Note: the PDK is modified. The flow below ran on IHP SG13G2 with a modified .lib file, in which the cells' delays, pin capacitances and power were randomly rescaled. The results are therefore not those of the original IHP SG13G2. The other PDK files (.lef, .gds, wire RC) are unchanged.

[src/rtl/dmem_lsu_if.sv]
// dmem_lsu_if: bundles the core request/response handshakes and the data RAM port
// used by dmem_lsu.
//   req_*  : core -> LSU request (valid/ready, we, addr, wdata)
//   resp_* : LSU -> core response (valid/ready, rdata, err)
//   mem_*  : LSU -> RAM address/write data/write enable, RAM -> LSU read data
// Modports: slave = the LSU side, master = the core + RAM side.
interface dmem_lsu_if #(
  parameter int unsigned ADDR_W = 6,
  parameter int unsigned DATA_W = 8
);
  logic              req_valid;
  logic              req_ready;
  logic              req_we;
  logic [ADDR_W-1:0] req_addr;
  logic [DATA_W-1:0] req_wdata;
  logic              resp_valid;
  logic              resp_ready;
  logic [DATA_W-1:0] resp_rdata;
  logic              resp_err;
  logic [ADDR_W-1:0] mem_addr;
  logic [DATA_W-1:0] mem_wdata;
  logic              mem_we;
  logic [DATA_W-1:0] mem_rdata;

  modport slave (
    input  req_valid, req_we, req_addr, req_wdata, resp_ready, mem_rdata,
    output req_ready, resp_valid, resp_rdata, resp_err, mem_addr, mem_wdata, mem_we
  );

  modport master (
    output req_valid, req_we, req_addr, req_wdata, resp_ready, mem_rdata,
    input  req_ready, resp_valid, resp_rdata, resp_err, mem_addr, mem_wdata, mem_we
  );
endinterface

[src/rtl/dmem_lsu.sv]
// dmem_lsu: load/store initiator for the 64x8 data RAM. Accepts one request at a time
// from the core, drives the RAM port, waits MEM_RD_LAT+1 cycles for load data and
// returns a response (load data or store ack) over a valid/ready handshake.
// Ports:
//   clk   - system clock, rising edge
//   reset - asynchronous, active-high reset
//   bus   - dmem_lsu_if.slave (request, response and RAM port signals)
// Optional feature: define DMEM_LSU_WRITE_VERIFY_EN to read back every store and
// flag a mismatch against the written data in resp_err.
module dmem_lsu #(
  parameter int unsigned ADDR_W     = 6,
  parameter int unsigned DATA_W     = 8,
  parameter int unsigned DEPTH      = 64,
  parameter int unsigned MEM_RD_LAT = 1
) (
  input logic       clk,
  input logic       reset,
  dmem_lsu_if.slave bus
);

  localparam logic [ADDR_W:0] DepthLim = DEPTH[ADDR_W:0];
  localparam logic [1:0]      LatLast  = MEM_RD_LAT[1:0];

  typedef enum logic [2:0] {
`ifdef DMEM_LSU_WRITE_VERIFY_EN
    StVerify,
`endif
    StIdle,
    StWrite,
    StRead,
    StResp
  } state_e;

  state_e              state_q, state_d;
  logic [1:0]          cnt_q, cnt_d;
  logic                resp_valid_q, resp_valid_d;
  logic [DATA_W-1:0]   resp_rdata_q, resp_rdata_d;
  logic                resp_err_q, resp_err_d;
  logic [ADDR_W-1:0]   mem_addr_q, mem_addr_d;
  logic [DATA_W-1:0]   mem_wdata_q, mem_wdata_d;
  logic                mem_we_q, mem_we_d;
  logic                addr_oor;

  // Zero-extend so DEPTH == 2**ADDR_W still compares correctly.
  assign addr_oor = ({1'b0, bus.req_addr} >= DepthLim);

  always_ff @(posedge clk or posedge reset) begin
    if (reset) begin
      state_q      <= StIdle;
      cnt_q        <= '0;
      resp_valid_q <= 1'b0;
      resp_rdata_q <= '0;
      resp_err_q   <= 1'b0;
      mem_addr_q   <= '0;
      mem_wdata_q  <= '0;
      mem_we_q     <= 1'b0;
    end else begin
      state_q      <= state_d;
      cnt_q        <= cnt_d;
      resp_valid_q <= resp_valid_d;
      resp_rdata_q <= resp_rdata_d;
      resp_err_q   <= resp_err_d;
      mem_addr_q   <= mem_addr_d;
      mem_wdata_q  <= mem_wdata_d;
      mem_we_q     <= mem_we_d;
    end
  end

  always_comb begin
    state_d      = state_q;
    cnt_d        = cnt_q;
    resp_valid_d = resp_valid_q;
    resp_rdata_d = resp_rdata_q;
    resp_err_d   = resp_err_q;
    mem_addr_d   = mem_addr_q;
    mem_wdata_d  = mem_wdata_q;
    mem_we_d     = 1'b0;
    unique case (state_q)
      StIdle: begin
        if (bus.req_valid) begin
          if (addr_oor) begin
            state_d      = StResp;
            resp_valid_d = 1'b1;
            resp_rdata_d = '0;
            resp_err_d   = 1'b1;
          end else if (bus.req_we) begin
            state_d     = StWrite;
            mem_addr_d  = bus.req_addr;
            mem_wdata_d = bus.req_wdata;
            mem_we_d    = 1'b1;
          end else begin
            state_d    = StRead;
            mem_addr_d = bus.req_addr;
            cnt_d      = '0;
          end
        end
      end
      StWrite: begin
`ifdef DMEM_LSU_WRITE_VERIFY_EN
        state_d = StVerify;
        cnt_d   = '0;
`else
        state_d      = StResp;
        resp_valid_d = 1'b1;
        resp_rdata_d = '0;
        resp_err_d   = 1'b0;
`endif
      end
      StRead: begin
        // Address held for MEM_RD_LAT+1 cycles; data sampled on the closing edge.
        if (cnt_q == LatLast) begin
          state_d      = StResp;
          resp_valid_d = 1'b1;
          resp_rdata_d = bus.mem_rdata;
          resp_err_d   = 1'b0;
        end else begin
          cnt_d = cnt_q + 2'd1;
        end
      end
`ifdef DMEM_LSU_WRITE_VERIFY_EN
      StVerify: begin
        // Read-back of the just-written line; mem_wdata_q still holds the store data.
        if (cnt_q == LatLast) begin
          state_d      = StResp;
          resp_valid_d = 1'b1;
          resp_rdata_d = bus.mem_rdata;
          resp_err_d   = (bus.mem_rdata != mem_wdata_q);
        end else begin
          cnt_d = cnt_q + 2'd1;
        end
      end
`endif
      StResp: begin
        if (bus.resp_ready) begin
          state_d      = StIdle;
          resp_valid_d = 1'b0;
        end
      end
      default: state_d = StIdle;
    endcase
  end

  assign bus.req_ready  = (state_q == StIdle);
  assign bus.resp_valid = resp_valid_q;
  assign bus.resp_rdata = resp_rdata_q;
  assign bus.resp_err   = resp_err_q;
  assign bus.mem_addr   = mem_addr_q;
  assign bus.mem_wdata  = mem_wdata_q;
  assign bus.mem_we     = mem_we_q;

endmodule
[src/flat_wrapper.sv]
// flat-port wrapper written by rule: the top's interface ports become plain ports
module dmem_lsu_flat 
#(
  parameter int unsigned ADDR_W     = 6,
  parameter int unsigned DATA_W     = 8,
  parameter int unsigned DEPTH      = 64,
  parameter int unsigned MEM_RD_LAT = 1
)
  (clk, reset, bus_req_valid, bus_req_we, bus_req_addr, bus_req_wdata, bus_resp_ready, bus_mem_rdata, bus_req_ready, bus_resp_valid, bus_resp_rdata, bus_resp_err, bus_mem_addr, bus_mem_wdata, bus_mem_we);
  dmem_lsu_if #(.ADDR_W(ADDR_W), .DATA_W(DATA_W)) bus_i ();
  input logic clk;
  input logic reset;
  input wire logic [$bits(bus_i.req_valid)-1:0] bus_req_valid;
  input wire logic [$bits(bus_i.req_we)-1:0] bus_req_we;
  input wire logic [$bits(bus_i.req_addr)-1:0] bus_req_addr;
  input wire logic [$bits(bus_i.req_wdata)-1:0] bus_req_wdata;
  input wire logic [$bits(bus_i.resp_ready)-1:0] bus_resp_ready;
  input wire logic [$bits(bus_i.mem_rdata)-1:0] bus_mem_rdata;
  output wire logic [$bits(bus_i.req_ready)-1:0] bus_req_ready;
  output wire logic [$bits(bus_i.resp_valid)-1:0] bus_resp_valid;
  output wire logic [$bits(bus_i.resp_rdata)-1:0] bus_resp_rdata;
  output wire logic [$bits(bus_i.resp_err)-1:0] bus_resp_err;
  output wire logic [$bits(bus_i.mem_addr)-1:0] bus_mem_addr;
  output wire logic [$bits(bus_i.mem_wdata)-1:0] bus_mem_wdata;
  output wire logic [$bits(bus_i.mem_we)-1:0] bus_mem_we;
  assign bus_i.req_valid = bus_req_valid;
  assign bus_i.req_we = bus_req_we;
  assign bus_i.req_addr = bus_req_addr;
  assign bus_i.req_wdata = bus_req_wdata;
  assign bus_i.resp_ready = bus_resp_ready;
  assign bus_i.mem_rdata = bus_mem_rdata;
  assign bus_req_ready = bus_i.req_ready;
  assign bus_resp_valid = bus_i.resp_valid;
  assign bus_resp_rdata = bus_i.resp_rdata;
  assign bus_resp_err = bus_i.resp_err;
  assign bus_mem_addr = bus_i.mem_addr;
  assign bus_mem_wdata = bus_i.mem_wdata;
  assign bus_mem_we = bus_i.mem_we;
  dmem_lsu #(.ADDR_W(ADDR_W), .DATA_W(DATA_W), .DEPTH(DEPTH), .MEM_RD_LAT(MEM_RD_LAT)) u_core (.clk(clk), .reset(reset), .bus(bus_i));
endmodule
[config.mk]
export PLATFORM = ihp-sg13g2
export DESIGN_NAME = dmem_lsu_flat
export DESIGN_NICKNAME = d
export VERILOG_FILES = /design/src/rtl/dmem_lsu_if.sv /design/src/rtl/dmem_lsu.sv /design/src/flat_wrapper.sv
export SDC_FILE = /design/constraint.sdc
export NUM_CORES = 1
export LEC_CHECK = 0
export BUFFER_PORTS_ARGS = -buffer_cell sg13g2_buf_2
export CAP_MARGIN = 20
export CORE_MARGIN = 17
export CORE_UTILIZATION = 38
export DETAILED_ROUTE_END_ITERATION = 10
export LIB_FILES = /design/modified/sg13g2_stdcell_typ_1p20V_25C.lib
export PLACE_DENSITY = 0.76
export SETUP_SLACK_MARGIN = 0.5
export SLEW_MARGIN = 20
export SYNTH_ARGS = -nofsm -noshare
export SYNTH_HDL_FRONTEND = slang
export SYNTH_SLANG_ARGS = --single-unit
[constraint.sdc]
create_clock -name clk -period 1.6 [get_ports clk]
set_input_delay 0.16 -clock clk [delete_from_list [all_inputs] [get_ports clk]]
set_output_delay 0.16 -clock clk [all_outputs]
set_load 0.005 [all_outputs]
[ihp-sg13g2_excerpts/config.mk]
# From ihp-sg13g2/config.mk (excerpt)
# The design's config.mk overrides what is set with ?=.
export DONT_USE_CELLS += \
sg13g2_lgcp_1 \
sg13g2_sighold \
sg13g2_slgcp_1 \
sg13g2_dfrbp_2
export IO_PLACER_V ?= Metal2
export IO_PLACER_H ?= Metal3
export CORE_MARGIN ?= 17.5
export PLACE_DENSITY ?= 0.65
export MIN_ROUTING_LAYER    ?= Metal2
export MAX_ROUTING_LAYER    ?= Metal5
[ihp-sg13g2_excerpts/tech.lef]
# From ihp-sg13g2/lef/sg13g2_tech.lef (excerpt)
LAYER Metal2
  TYPE ROUTING ;
  DIRECTION VERTICAL ;
  PITCH 0.48 ;
  WIDTH 0.20 ;
END Metal2
LAYER Metal3
  TYPE ROUTING ;
  DIRECTION HORIZONTAL ;
  PITCH 0.42 ;
  WIDTH 0.20 ;
END Metal3
LAYER Metal4
  TYPE ROUTING ;
  DIRECTION VERTICAL ;
  PITCH 0.48 ;
  WIDTH 0.20 ;
END Metal4
LAYER Metal5
  TYPE ROUTING ;
  DIRECTION HORIZONTAL ;
  PITCH 0.42 ;
  WIDTH 0.20 ;
END Metal5
# From ihp-sg13g2/lef/sg13g2_stdcell.lef (excerpt)
SITE CoreSite
  CLASS CORE ;
  SIZE 0.48 BY 3.78 ;
END CoreSite
[ihp-sg13g2_excerpts/setRC.tcl]
# From ihp-sg13g2/setRC.tcl (excerpt)
# Resistance in kohm and capacitance in pF, per um of wire. Final timing uses extracted values instead.
set_layer_rc -layer Metal2 -resistance 2.53519E-03 -capacitance 1.69121E-04
set_layer_rc -layer Metal3 -resistance 1.54329E-03 -capacitance 1.82832E-04
set_layer_rc -layer Metal4 -resistance 6.31424E-04 -capacitance 1.66454E-04
set_layer_rc -layer Metal5 -resistance 6.84051E-04 -capacitance 8.57431E-05
set_wire_rc -signal -resistance 2.07259E-03 -capacitance 1.73072E-04
set_wire_rc -clock -resistance 2.48603E-03 -capacitance 1.44812E-04
[ihp-sg13g2_excerpts/modified/cells.lib]
/* Modified .lib (not the original IHP SG13G2 values) */
/* An excerpt, not the whole library; the values are the modified ones that the flow read. Cells:
   for some kinds of gate, the type with the most instances after synthesis (run 1). It also covers
   part of the worst setup path after synthesis (run 1). Delay tables are given for some arcs of
   that path, cut to the rows and columns near its slews and loads. Where several tables fit an
   arc's edges, the slowest sets its delay; tables that set no delay on this path are left out. The
   other tables are samples, cut to their first index points. Other cells, attributes and tables are
   omitted. */
/* /design/modified/sg13g2_stdcell_typ_1p20V_25C.lib (modified) */
library (sg13g2_stdcell_typ_1p20V_25C) {
  delay_model : table_lookup;
  capacitive_load_unit (1,pf);
  leakage_power_unit : "1pW";
  time_unit : "1ns";
  voltage_unit : "1V";
  input_threshold_pct_fall : 50;
  input_threshold_pct_rise : 50;
  nom_voltage : 1.2;
  output_threshold_pct_fall : 50;
  output_threshold_pct_rise : 50;
  slew_lower_threshold_pct_fall : 20;
  slew_lower_threshold_pct_rise : 20;
  slew_upper_threshold_pct_fall : 80;
  slew_upper_threshold_pct_rise : 80;
  power_lut_template (POWER_7x7ds1) {
    variable_1 : input_transition_time;
    variable_2 : total_output_net_capacitance;
  }
  lu_table_template (TIMING_DELAY_7x7ds1) {
    variable_1 : input_net_transition;
    variable_2 : total_output_net_capacitance;
  }
  power_lut_template (passive_POWER_7x1ds1) {
    variable_1 : input_transition_time;
  }
  cell (sg13g2_a22oi_1) {
    area : 10.8486;
    cell_leakage_power : 145.808;
    pin (Y) {
      direction : "output";
      function : "!((A1*A2)+(B1*B2))";
      max_capacitance : 0.3;
      timing () {
        related_pin : "A2";
        timing_sense : negative_unate;
        timing_type : combinational;
        when : "(A1 * B1)";
        cell_fall (TIMING_DELAY_7x7ds1) {
          index_1 ("0.0186, 0.0966");
          index_2 ("0.001, 0.0234");
          values ( \
            "0.076444, 0.226496", \
            "0.124142, 0.285481" \
          );
        }
      }
      timing () {
        related_pin : "B1";
        timing_sense : negative_unate;
        timing_type : combinational;
        when : "(A1 * !A2)";
        cell_rise (TIMING_DELAY_7x7ds1) {
          index_1 ("0.0186, 0.0966");
          index_2 ("0.001, 0.0234, 0.039");
          values ( \
            "0.0900793, 0.29907, 0.441588", \
            "0.138398, 0.355859, 0.498817" \
          );
        }
      }
      internal_power () {
        related_pin : "B2";
        rise_power (POWER_7x7ds1) {
          index_1 ("0.0186, 0.0966");
          index_2 ("0.001, 0.0234, 0.039");
          values ( \
            "0.00228175, 0.00249721, 0.00248681", \
            "0.00204825, 0.00229782, 0.0023511" \
          );
        }
      }
    }
    pin (A1) {
      direction : "input";
      capacitance : 0.00418987;
      rise_capacitance : 0.00415877;
      fall_capacitance : 0.00422098;
    }
    pin (A2) {
      direction : "input";
      capacitance : 0.00417918;
      rise_capacitance : 0.00424853;
      fall_capacitance : 0.00410985;
    }
    pin (B1) {
      direction : "input";
      capacitance : 0.00410112;
      rise_capacitance : 0.00428632;
      fall_capacitance : 0.00391595;
    }
    pin (B2) {
      direction : "input";
      capacitance : 0.00407078;
      rise_capacitance : 0.00415637;
      fall_capacitance : 0.0039852;
    }
  }
  cell (sg13g2_and2_1) {
    area : 9.072;
    cell_leakage_power : 138.986;
    pin (X) {
      direction : "output";
      function : "(A*B)";
      max_capacitance : 0.3;
      timing () {
        related_pin : "A";
        timing_sense : positive_unate;
        timing_type : combinational;
        cell_rise (TIMING_DELAY_7x7ds1) {
          index_1 ("0.0186, 0.0966");
          index_2 ("0.001, 0.0234");
          values ( \
            "0.0649715, 0.13238", \
            "0.0965175, 0.16488" \
          );
        }
      }
    }
    pin (A) {
      direction : "input";
      capacitance : 0.00223745;
      rise_capacitance : 0.00223905;
      fall_capacitance : 0.00223585;
    }
    pin (B) {
      direction : "input";
      capacitance : 0.00223179;
      rise_capacitance : 0.00227876;
      fall_capacitance : 0.00218481;
    }
  }
  cell (sg13g2_buf_2) {
    area : 9.072;
    cell_leakage_power : 216.039;
    pin (X) {
      direction : "output";
      function : "A";
      max_capacitance : 0.6;
    }
    pin (A) {
      direction : "input";
      capacitance : 0.00243591;
      rise_capacitance : 0.00247659;
      fall_capacitance : 0.00239523;
    }
  }
  cell (sg13g2_buf_8) {
    area : 23.5872;
    pin (X) {
      direction : "output";
      function : "A";
      max_capacitance : 2.4;
      timing () {
        related_pin : "A";
        timing_sense : positive_unate;
        timing_type : combinational;
        cell_rise (TIMING_DELAY_7x7ds1) {
          index_1 ("0.0186, 0.0966, 0.174");
          index_2 ("0.001, 0.1872");
          values ( \
            "0.0748663, 0.172473", \
            "0.125529, 0.224711", \
            "0.15849, 0.260303" \
          );
        }
      }
    }
    pin (A) {
      direction : "input";
      capacitance : 0.00796618;
      rise_capacitance : 0.00809923;
      fall_capacitance : 0.00783313;
    }
  }
  cell (sg13g2_dfrbpq_1) {
    area : 48.9888;
    cell_leakage_power : 648.355;
    pin (Q) {
      direction : "output";
      function : "IQ";
      max_capacitance : 0.3;
      timing () {
        related_pin : "CLK";
        timing_sense : non_unate;
        timing_type : rising_edge;
        cell_rise (TIMING_DELAY_7x7ds1) {
          index_1 ("0.0186, 0.0966");
          index_2 ("0.001, 0.0234");
          values ( \
            "0.146933, 0.208263", \
            "0.18225, 0.24412" \
          );
        }
      }
    }
    pin (CLK) {
      direction : "input";
      capacitance : 0.00351749;
      rise_capacitance : 0.00377107;
      fall_capacitance : 0.00322165;
      internal_power () {
        rise_power (passive_POWER_7x1ds1) {
          index_1 ("0.0186, 0.0966");
          values ( \
            "0.0115991, 0.0111935" \
          );
        }
      }
    }
    pin (D) {
      direction : "input";
      capacitance : 0.00180292;
      rise_capacitance : 0.0017901;
      fall_capacitance : 0.00181574;
    }
    pin (RESET_B) {
      direction : "input";
      capacitance : 0.00646006;
      rise_capacitance : 0.00647267;
      fall_capacitance : 0.00644954;
    }
    ff (IQ,IQN) {
      clear : "RESET_B'";
      clocked_on : "CLK";
      next_state : "D";
    }
  }
  cell (sg13g2_inv_1) {
    area : 5.4432;
    cell_leakage_power : 98.285;
    pin (Y) {
      direction : "output";
      function : "!(A)";
      max_capacitance : 0.3;
      timing () {
        related_pin : "A";
        timing_sense : negative_unate;
        timing_type : combinational;
        cell_rise (TIMING_DELAY_7x7ds1) {
          index_1 ("0.0186, 0.0966");
          index_2 ("0.001, 0.0234");
          values ( \
            "0.0275567, 0.113762", \
            "0.0533768, 0.170688" \
          );
        }
      }
    }
    pin (A) {
      direction : "input";
      capacitance : 0.00352696;
      rise_capacitance : 0.00359062;
      fall_capacitance : 0.00346332;
    }
  }
  cell (sg13g2_mux2_1) {
    area : 18.144;
    cell_leakage_power : 325.167;
    pin (X) {
      direction : "output";
      function : "(!S*A0)+(S*A1)";
      max_capacitance : 0.3;
      timing () {
        related_pin : "A0";
        timing_sense : positive_unate;
        timing_type : combinational;
        cell_rise (TIMING_DELAY_7x7ds1) {
          index_1 ("0.0186, 0.0966, 0.174");
          index_2 ("0.001, 0.0234");
          values ( \
            "0.103424, 0.195873", \
            "0.149915, 0.242799", \
            "0.181552, 0.275605" \
          );
        }
      }
      internal_power () {
        related_pin : "S";
        rise_power (POWER_7x7ds1) {
          index_1 ("0.0186, 0.0966, 0.174");
          index_2 ("0.001, 0.0234, 0.039");
          values ( \
            "0.00698911, 0.00728217, 0.00730335", \
            "0.00691878, 0.00719698, 0.00724195", \
            "0.00689476, 0.00711844, 0.00716587" \
          );
        }
      }
    }
    pin (A0) {
      direction : "input";
      capacitance : 0.00275274;
      rise_capacitance : 0.00279478;
      fall_capacitance : 0.0027107;
    }
    pin (A1) {
      direction : "input";
      capacitance : 0.00285576;
      rise_capacitance : 0.00289763;
      fall_capacitance : 0.0028139;
    }
    pin (S) {
      direction : "input";
      capacitance : 0.00499981;
      rise_capacitance : 0.00504562;
      fall_capacitance : 0.00495399;
    }
  }
  cell (sg13g2_nand3_1) {
    area : 9.072;
    cell_leakage_power : 113.34;
    pin (Y) {
      direction : "output";
      function : "!(A*B*C)";
      max_capacitance : 0.3;
      timing () {
        related_pin : "A";
        timing_sense : negative_unate;
        timing_type : combinational;
        cell_rise (TIMING_DELAY_7x7ds1) {
          index_1 ("0.0186, 0.0966");
          index_2 ("0.001, 0.0234, 0.039");
          values ( \
            "0.0215196, 0.0750852, 0.111406", \
            "0.0414071, 0.111189, 0.148677" \
          );
        }
      }
    }
    pin (A) {
      direction : "input";
      capacitance : 0.00385889;
      rise_capacitance : 0.00390709;
      fall_capacitance : 0.00381069;
    }
    pin (B) {
      direction : "input";
      capacitance : 0.00403272;
      rise_capacitance : 0.00417398;
      fall_capacitance : 0.00389145;
    }
    pin (C) {
      direction : "input";
      capacitance : 0.00399209;
      rise_capacitance : 0.00415434;
      fall_capacitance : 0.00382984;
    }
  }
  cell (sg13g2_nor2b_1) {
    area : 9.072;
    cell_leakage_power : 190.177;
    pin (Y) {
      direction : "output";
      function : "!(A+!B_N)";
      max_capacitance : 0.3;
    }
    pin (A) {
      direction : "input";
      capacitance : 0.00266037;
      rise_capacitance : 0.00272762;
      fall_capacitance : 0.00259312;
    }
    pin (B_N) {
      direction : "input";
      capacitance : 0.002062;
      rise_capacitance : 0.00208948;
      fall_capacitance : 0.00203452;
    }
  }
  cell (sg13g2_nor2b_2) {
    area : 12.7008;
    pin (Y) {
      direction : "output";
      function : "!(A+!B_N)";
      max_capacitance : 0.6;
      timing () {
        related_pin : "B_N";
        timing_sense : positive_unate;
        timing_type : combinational;
        cell_rise (TIMING_DELAY_7x7ds1) {
          index_1 ("0.0186, 0.0966");
          index_2 ("0.001, 0.0468");
          values ( \
            "0.0950543, 0.258918", \
            "0.141067, 0.305074" \
          );
        }
      }
    }
    pin (A) {
      direction : "input";
      capacitance : 0.0051612;
      rise_capacitance : 0.00530346;
      fall_capacitance : 0.00501895;
    }
    pin (B_N) {
      direction : "input";
      capacitance : 0.00243923;
      rise_capacitance : 0.00247977;
      fall_capacitance : 0.00239869;
    }
  }
  cell (sg13g2_o21ai_1) {
    area : 9.072;
    cell_leakage_power : 234.284;
    pin (Y) {
      direction : "output";
      function : "!((A1+A2)*B1)";
      max_capacitance : 0.3;
      timing () {
        related_pin : "A1";
        timing_sense : negative_unate;
        timing_type : combinational;
        cell_rise (TIMING_DELAY_7x7ds1) {
          index_1 ("0.0186, 0.0966");
          index_2 ("0.001, 0.0234");
          values ( \
            "0.0942465, 0.315314", \
            "0.134441, 0.361005" \
          );
        }
      }
    }
    pin (A1) {
      direction : "input";
      capacitance : 0.00360756;
      rise_capacitance : 0.00370667;
      fall_capacitance : 0.00350844;
    }
    pin (A2) {
      direction : "input";
      capacitance : 0.00357444;
      rise_capacitance : 0.00377447;
      fall_capacitance : 0.00337442;
    }
    pin (B1) {
      direction : "input";
      capacitance : 0.0034343;
      rise_capacitance : 0.00353059;
      fall_capacitance : 0.00333801;
    }
  }
  cell (sg13g2_tielo) {
    area : 7.2576;
    cell_leakage_power : 64.7898;
    pin (L_LO) {
      direction : "output";
      function : "0";
    }
  }
}
Results with the modified .lib:
**Use of the excerpt's cells after synthesis (run 1)**

Instances and area:

| cell type | number | total area (um^2) |
|---|---|---|
| dfrbpq_1 | 28 | 1371.7 |
| mux2_1 | 14 | 254.0 |
| a22oi_1 | 12 | 130.2 |
| o21ai_1 | 11 | 99.8 |
| nand3_1 | 10 | 90.7 |
| nor2b_1 | 9 | 81.6 |
| inv_1 | 4 | 21.8 |
| buf_2 | 3 | 27.2 |
| buf_8 | 1 | 23.6 |
| nor2b_2 | 1 | 12.7 |
| and2_1 | 1 | 9.1 |
| tielo | 1 | 7.3 |
| other types (9) | 14 | 139.7 |
| total | 109 | 2269.4 |

**Slew, load and delay along the worst setup path after synthesis (run 1)**

OpenSTA, ideal clock, no wires.

- Path kind: register to register
- Clock arrival at the launching flip-flop: 0.0000 ns

Arc by arc:

| cell type | timing arc | edge in and out | slew at the input (ns) | load (pF) | cell delay (ns) |
|---|---|---|---|---|---|
| dfrbpq_1 | CLK -> Q | rise -> rise | 0.0000 | 0.0189 | 0.1874 |
| nor2b_2 | B_N -> Y | rise -> rise | 0.0807 | 0.0081 | 0.1571 |
| buf_8 | A -> X | rise -> rise | 0.0689 | 0.0385 | 0.1274 |
| a22oi_1 | A2 -> Y | rise -> fall | 0.0464 | 0.0039 | 0.1135 |
| a22oi_1 | B1 -> Y | fall -> rise | 0.0955 | 0.0018 | 0.1454 |

- Arrival time: 0.7308 ns
- Data required time: 1.4651 ns
- Path slack: 0.7343 ns

Results with the modified .lib:
==> impl_results.md, run 1 <==
- Worst-path maximum fanout: 8
- GRT Metal2 Usage: 15.9%
- LEAKAGE: 0.210 uW
- CP Class: flip-flop to flip-flop
- Hold buffers post-CTS: 0
- Max Cap Viol: 0
- Die Ht: 111 um
- Initial antenna violation count: 0
- Detail Placement HPWL: about 3800 um
- Grt ovf: 0
- Clock transition at path regs: 0.07 ns
- Layout cell share with drive strength beyond 1: 40.5%
- Status: complete, no violations
- Via count: ~1,000
- FF+latch count, synth: 28
- Yosys top cell by area: dfrbpq_1
- Seq pwr share: 60.5%
- Largest cells by area after synthesis: dfrbpq_1 60%, mux2_1 11%, a22oi_1 5.7%, o21ai_1 4.4%, nand3_1 4.0%
- Ys flop type: dfrbpq_1
- Pre-antenna DRT Iters: 4
- Max Clock Skew: ~0.0065 ns
- WHS: 0.133 ns
- Number of global-route vias before repair: 1,024
- Core Box Area: 5520 sq um
- Worst R2R Path Depth: 5
- Post-synthesis cell count: 109
- Metal3 track demand over resource: 6.11%
- Fmax achieved: 978 MHz
- First-pass GRT wire length: 7140 um
- Syn_nets: 136
- Root Driver: buf_4
- Synth unique cells: 21
- Die area: 12,400 sq um
- Placed Cells: ~170
- Endpoints failing setup: 0
- RSZ-0062 raised after global routing: true
- IO Port Bufs: 51
- H-tree depth: 2
- Non-filler cells, final: about 170
- Synthesized area per cell: between 20 and 25 sq um
- Die span in x: 111 um
- Combinational Power Share: 29.6%
- Worst hold path depth: 2
- DRC: 0
- Antenna-violating nets left: 0
- CTS Buf Count: 5
- Taps Inserted: 0
- Total Nets Final: a little over 200
- DR iter-0 viols: 53
- Worst VDD drop: 5.53 mV
- Total clock sinks: 28
- Fin Setup TNS: 0 ns
- Data required, critical path: 1.73 ns
- RePlAce Congestion: 0.499
- Worst-Margin Slew: 0.356 ns
- Net Sw Frac: 26.2%
- Most common cell in the netlist: dfrbpq_1
- Worst slew margin: 85.8%
- Placement Cell Area: 2730 sq um
- Worst Setup SP: u_core.state_q[0]
- GRT busiest layer: Metal2
- Synthesized area: 2270 sq um
- DR WL/cell: between 20 and 30 um
- PwrDens: 883 nW/um^2
- Tot GR Track Use: between 5 and 6%
- Clock latency on the worst-skew pair: approximately 0.26 ns
- Synth cell count leaders: 28 x dfrbpq_1, 14 x mux2_1, 12 x a22oi_1
- Largest net degree at the start of global routing: 9
- DRT Wirelength: between 4000 and 5000 um
- Final Max Tran Viols: 0
- Worst Setup End Kind: flip-flop
- Max-fanout violation count: 0
- Drt via density: 5.92
- Initial core utilization: 41.2%
- Final Cell Area: 2880 sq um
- Final Hold Viols: 0
- Metal4 Resource Use GR: 0.116%
- Switch Pwr: roughly 670 uW
- P&R area growth vs syn: 27.1%
- I/O pin total: 53
- # diodes: 0
- Part of the Yosys area used for sequential elements: 60.4%
- Minimum clock period: approximately 1 ns
- Startpoint types: flip-flop
- Area share of the largest cell type after synthesis: 60.4%
- Rows: 19
- Hold path start: bus_req_addr[0]
- Syn. warnings: 1
- Clk buf depth: 2
- Final period util: between 60% and 70%
- Critical Path AT: 1.15 ns
- Hold WC Path Type: primary input to flip-flop
- R2R Path Start: u_core.state_q[0]
- CTS tree: done
- Clk pwr share: 9.8%
- Pint: 1880 uW
worst max-delay path, stage by stage, from the launching register on:
cell and delay [ns]:
dfrbpq_1 0.21, buf_8 0.13, buf_8 0.12, nor2b_1 0.11
a22oi_1 0.16, o21ai_1 0.17
registers in the layout, summed over array words and instances, names as in the netlist:
name and flops:
u_core.bus.mem_addr 6, u_core.bus.resp_valid 1, u_core.state_q 2, u_core.cnt_q 2, u_core.bus.resp_rdata 8, u_core.bus.mem_wdata 8
u_core.bus.mem_we 1
through the flow:
| step | utilization (%) | total power [uW] | worst slack, ns |
|---|---|---|---|
| after floorplan | - | 1960 | 0.734 |
| after global placement | 49.6 | 2220 | 0.442 |
| after detailed placement | 49.6 | 2260 | 0.391 |
| after CTS | 51.7 | 2530 | 0.502 |
| after global routing | 52.3 | 2690 | 0.490 |
| final | 52.3 | 2550 | 0.577 |
path summary, 6_finish.rpt:
| check | to | slack (ns) |
|---|---|---|
| hold reg to reg | u_core.bus.resp_rdata[3] | 0.33 |
| min in group asynchronous | u_core.bus.mem_wdata[4] | 0.21 |
| max in group asynchronous | u_core.bus.mem_we | 0.95 |
| setup reg to reg | u_core.bus.resp_rdata[0] | 0.58 |
| setup / recovery | u_core.bus.resp_rdata[0] | 0.58 |
| hold / removal | u_core.bus.mem_addr[0] | 0.13 |
power by group through the flow:
| stage | Clock [uW] | Sequential, uW | Combinational, uW |
|---|---|---|---|
| final | 250 | 1540 | 755 |
| after global routing | 280 | 1570 | 839 |
| after CTS | 257 | 1540 | 734 |
| after detailed placement | 0 | 1560 | 699 |
| after global placement | 0 | 1550 | 674 |
| after floorplan | 0 | 1540 | 427 |
timing repair:
action	CTS	global route
gates resized for setup	6	8
setup buffers	3	0
pin swaps	2	4
endpoints found under the setup margin	14	14
cell families (layout without fill, tap and decap cells):
logic type	after synthesis	after routing	synth area share, %
flip-flops	28	28	60.4
AND/OR/NAND/NOR	27	27	11.1
AO/OA/AOI/OAI	26	26	11.3
multiplexers	14	14	11.2
buffers and inverters	13	77	5.60
other	1	1	0.320
routing by layer:
layer | share of wire, % | routed length [um]
Metal2 | 64 | 2980
Metal3 | 33 | 1550
Metal4 | 2.4 | 112
Metal5 | 0 | 0
final cells by class:
type	instances	area, sq um
clock buffers	5	72.6
fillers	315	2630
inverters	5	36.3
multi-input cells	67	764
flip-flops and latches	28	1370
tie cells	1	7.26
repair buffers	67	631
placed cells by master, fill, tap and decap left out:
cell type  Yosys  final
nor2_2         1      1
a21oi_1        3      3
inv_2          0      2
nand2b_1       1      1
and2_1         1      1
a22oi_1       12     12
buf_8          1      2
mux2_1        14     14
buf_1          2      9
nor2b_1        9      9
nand3b_1       1      1
buf_2          3     54
tielo          1      1
nand2_2        1      1
nor2b_2        1      1
inv_1          4      2
dfrbpq_2       0      1
dfrbpq_1      28     27
nand3_1       10     10
buf_4          2      7
inv_4          1      1
o21ai_1       11     11
nand2_1        2      2
(Power assumes the default switching activity.)
==> run 2, diff against run 1 <==
--- a/config.mk
+++ b/config.mk
@@ -11,7 +11,7 @@
 export CORE_UTILIZATION = 38
 export DETAILED_ROUTE_END_ITERATION = 10
 export LIB_FILES = /design/modified/sg13g2_stdcell_typ_1p20V_25C.lib
-export PLACE_DENSITY = 0.76
+export PLACE_DENSITY = 0.78
 export SETUP_SLACK_MARGIN = 0.5
 export SLEW_MARGIN = 20
 export SYNTH_ARGS = -nofsm -noshare
==> constraint.sdc (replaced) <==
create_clock -name clk -period 0.9 [get_ports clk]
set_input_delay 0.09 -clock clk [delete_from_list [all_inputs] [get_ports clk]]
set_output_delay 0.09 -clock clk [all_outputs]
set_load 0.005 [all_outputs]
Results with the modified .lib:
==> run 2 against run 1 <==
Effect of this change: the run now ends with negative setup slack unresolved; hold slack worse by 0.082 ns; flip-flop and latch count did not move; critical path depth is 2 lower; combinational power rose to 2.6 times the previous value; critical endpoint is now bus_req_ready.
==> impl_results.md, run 2 (same netlist as run 1, synthesis figures left out) <==
- Status: finished with violations
- Failing checks: negative setup slack
- R2R Path Start: u_core.state_q[0]
- Wl on Metal2: 3170 um (+6.1%)
- Core Box Area: 5520 sq um (unchanged)
- Hold WC Path Type: primary input to flip-flop
- Wire length on Metal3: 2040 um (+31%)
- I/O pin total: 53 (unchanged)
- Drt via density: 5.68 (-4.0%)
- Hold path start: bus_req_addr[3]
- Initial core utilization: 41.2% (unchanged)
- Worst VDD drop: 17.0 mV (+210%)
- Worst-path maximum fanout: 7 (-1)
- Die Ht: 111 um (unchanged)
- Data required, critical path: 0.81 ns (-0.92 ns)
- Clk buf depth: 2 (unchanged)
- Final worst setup slack: -0.0392 ns (-0.617 ns)
- Worst Setup SP: u_core.state_q[0]
- Final Cell Area: 3370 sq um (+17%)
- DR WL/cell: 26.5 um (-1.4%)
- Initial antenna violation count: 0 (unchanged)
- Clock latency on the worst-skew pair: 0.28 ns (+0.02 ns)
- Total clock sinks: 28 (unchanged)
- Metal4 WL post-DR: 249 um (+120%)
- Endpoints failing setup: 9 (+9)
- P&R area growth vs syn: 48.5%
- WP buf/inv: 2 (unchanged)
- LEAKAGE: 0.194 uW (-7.7%)
- Max-fanout violation count: 0 (unchanged)
- Family with the most delay on the worst path: buffers and inverters
- Die span in x: 111 um (unchanged)
- Clk pwr share: 9.0% (-0.8 points)
- # diodes: 0 (unchanged)
- RePlAce Congestion: 0.542 (+8.7%)
- Critical Path AT: 0.85 ns (-0.30 ns)
- Most common cell after layout, fill and taps aside: buf_2
- Worst-Margin Slew: 0.185 ns (-0.171 ns)
- Final period util: 104%
- Seq pwr share: 53.2% (-7.3 points)
- Max Cap Viol: 0 (unchanged)
- Post-Place Setup Slack: -0.0323 ns (-0.424 ns)
- CP Class: flip-flop to output pin
- Final Max Tran Viols: 0 (unchanged)
- PwrDens: 1560 nW/um^2 (+77%)
- Fill cell count: 265 (-16%)
- CTS tree: done
- Total power: 5250 uW (+110%)
- Switch Pwr: 1410 uW (+110%)
- H-tree depth: 2 (unchanged)
- Placement Cell Area: 2880 sq um (+5.4%)
- First-pass GRT wire length: 7900 um (+11%)
- Rows: 19 (unchanged)
- Most frequent cells in the layout: 56 x buf_2, 30 x buf_1, 15 x dfrbpq_2
- Minimum clock period: roughly 0.94 ns
- DR iter-0 viols: 77 (+45%)
- Max Clock Skew: 0.00720 ns (+0.000688 ns)
- DRT Wirelength: 5450 um (+17%)
- Detail Placement HPWL: 3860 um (+1.8%)
- Total Nets Final: 234 (+16%)
- RSZ-0062 raised after global routing: true
- Startpoint types: flip-flop
- Number of global-route vias before repair: 1,177 (+15%)
- IO Port Bufs: 51 (unchanged)
- Taps Inserted: 0 (unchanged)
- Largest stage delay, worst path: 0.23 ns (+0.02 ns)
- Fmax achieved: about 1100 MHz
- Die area: 12,400 sq um (unchanged)
- Via count: 1,171 (+14%)
- Largest net degree at the start of global routing: 9 (unchanged)
- Pre-antenna DRT Iters: 4 (unchanged)
- DRC: 0 (unchanged)
- Pint: 3840 uW (+100%)
- Final Hold Viols: 0 (unchanged)
- Antenna-violating nets left: 0 (unchanged)
- Tot GR Track Use: 5.91% (+0.69 points)
- Worst slew margin: 92.6% (+6.8 points)
- Grt ovf: 0 (unchanged)
- CTS Buf Count: 5 (unchanged)
- Net Sw Frac: 26.8% (+0.65 points)
- Worst-path cell with the longest stage delay: dfrbpq_2
- Combinational Power Share: 37.8% (+8.2 points)
- Root Driver: buf_4
- Hold buffers post-CTS: 0 (unchanged)
- Clock transition at path regs: 0.08 ns (about the same)
- Crit-path cells: nor2_2, buf_2, buf_8
- Worst Setup End Kind: output pin
- Layout cell share with drive strength beyond 1: 47.6% (+7.1 points)
==> run 2: cell count changes in the layout (fill, tap and decap cells not counted), moves of 2 or more <==
cell	change
buf_2	+2
buf_1	+21
buf_8	+10
dfrbpq_1	-14
inv_2	-2
dfrbpq_2	+14
==> run 2: what timing repair did <==
action,4_1_cts,5_1_grt
setup buffers,19,9
resized for setup,16,19
pin swaps,8,10
endpoints found under the hold margin,0,0
endpoints found under the setup margin,53,53
==> run 2: cell type report <==
type / count / area (sq um) / area share, %
timing repair buffer: 99 / 1060 / 31.5
tie: 1 / 7.26 / 0.215
clock buffer: 6 / 79.8 / 2.37
multi-input combinational: 67 / 773 / 22.9
sequential: 28 / 1400 / 41.5
inverter: 5 / 50.8 / 1.51
==> run 2: worst paths after layout <==
check | end | slack, ns | cells past startpoint
setup / recovery | bus_req_ready | -0.04 | 3
max in group asynchronous | u_core.bus.mem_we | 0.53 | 3
min in group asynchronous | u_core.bus.mem_wdata[4] | 0.09 | 2
hold reg to reg | u_core.bus.resp_rdata[1] | 0.32 | 2
setup reg to reg | u_core.bus.mem_addr[2] | -0.03 | 4
hold / removal | u_core.bus.mem_addr[3] | 0.05 | 2
==> run 2: worst register-to-register path: stages (launching register included) <==
cell and delay, ns:
dfrbpq_2 0.23, nor2_2 0.08, buf_2 0.15, nand2_2 0.12, mux2_1 0.24
==> run 2: per-stage QoR <==
| stage | hold slack (ns) | utilization [%] | setup TNS (ns) | cells |
|---|---|---|---|---|
| floorplan | 0.236 | - | 0 | 109 |
| global placement | 0.298 | 52.2 | 0 | 172 |
| detailed placement | 0.307 | 52.2 | -0.0753 | 172 |
| CTS | 0.0428 | 57.8 | -0.0868 | 197 |
| global route | 0.0384 | 61.1 | -1.58 | 206 |
| finish | 0.0518 | 61.1 | -0.143 | 206 |
==> run 2: layer usage <==
| layer | global-route usage [%] | vias up | part of all wire, % |
|---|---|---|---|
| Metal5 | 0 | - | 0 |
| Metal4 | 0 | 0 | 4.6 |
| Metal3 | 7.89 | 42 | 37 |
| Metal2 | 16.9 | 527 | 58 |
| Metal1 | - | 602 | - |
==> run 2: power groups by stage <==
stage	Sequential (uW)	Combinational, uW	Clock, uW
after global routing	2840	2160	530
after detailed placement	2790	1420	0
final	2790	1990	474
after CTS	2750	1720	485
after global placement	2760	1370	0
after floorplan	2740	760	0
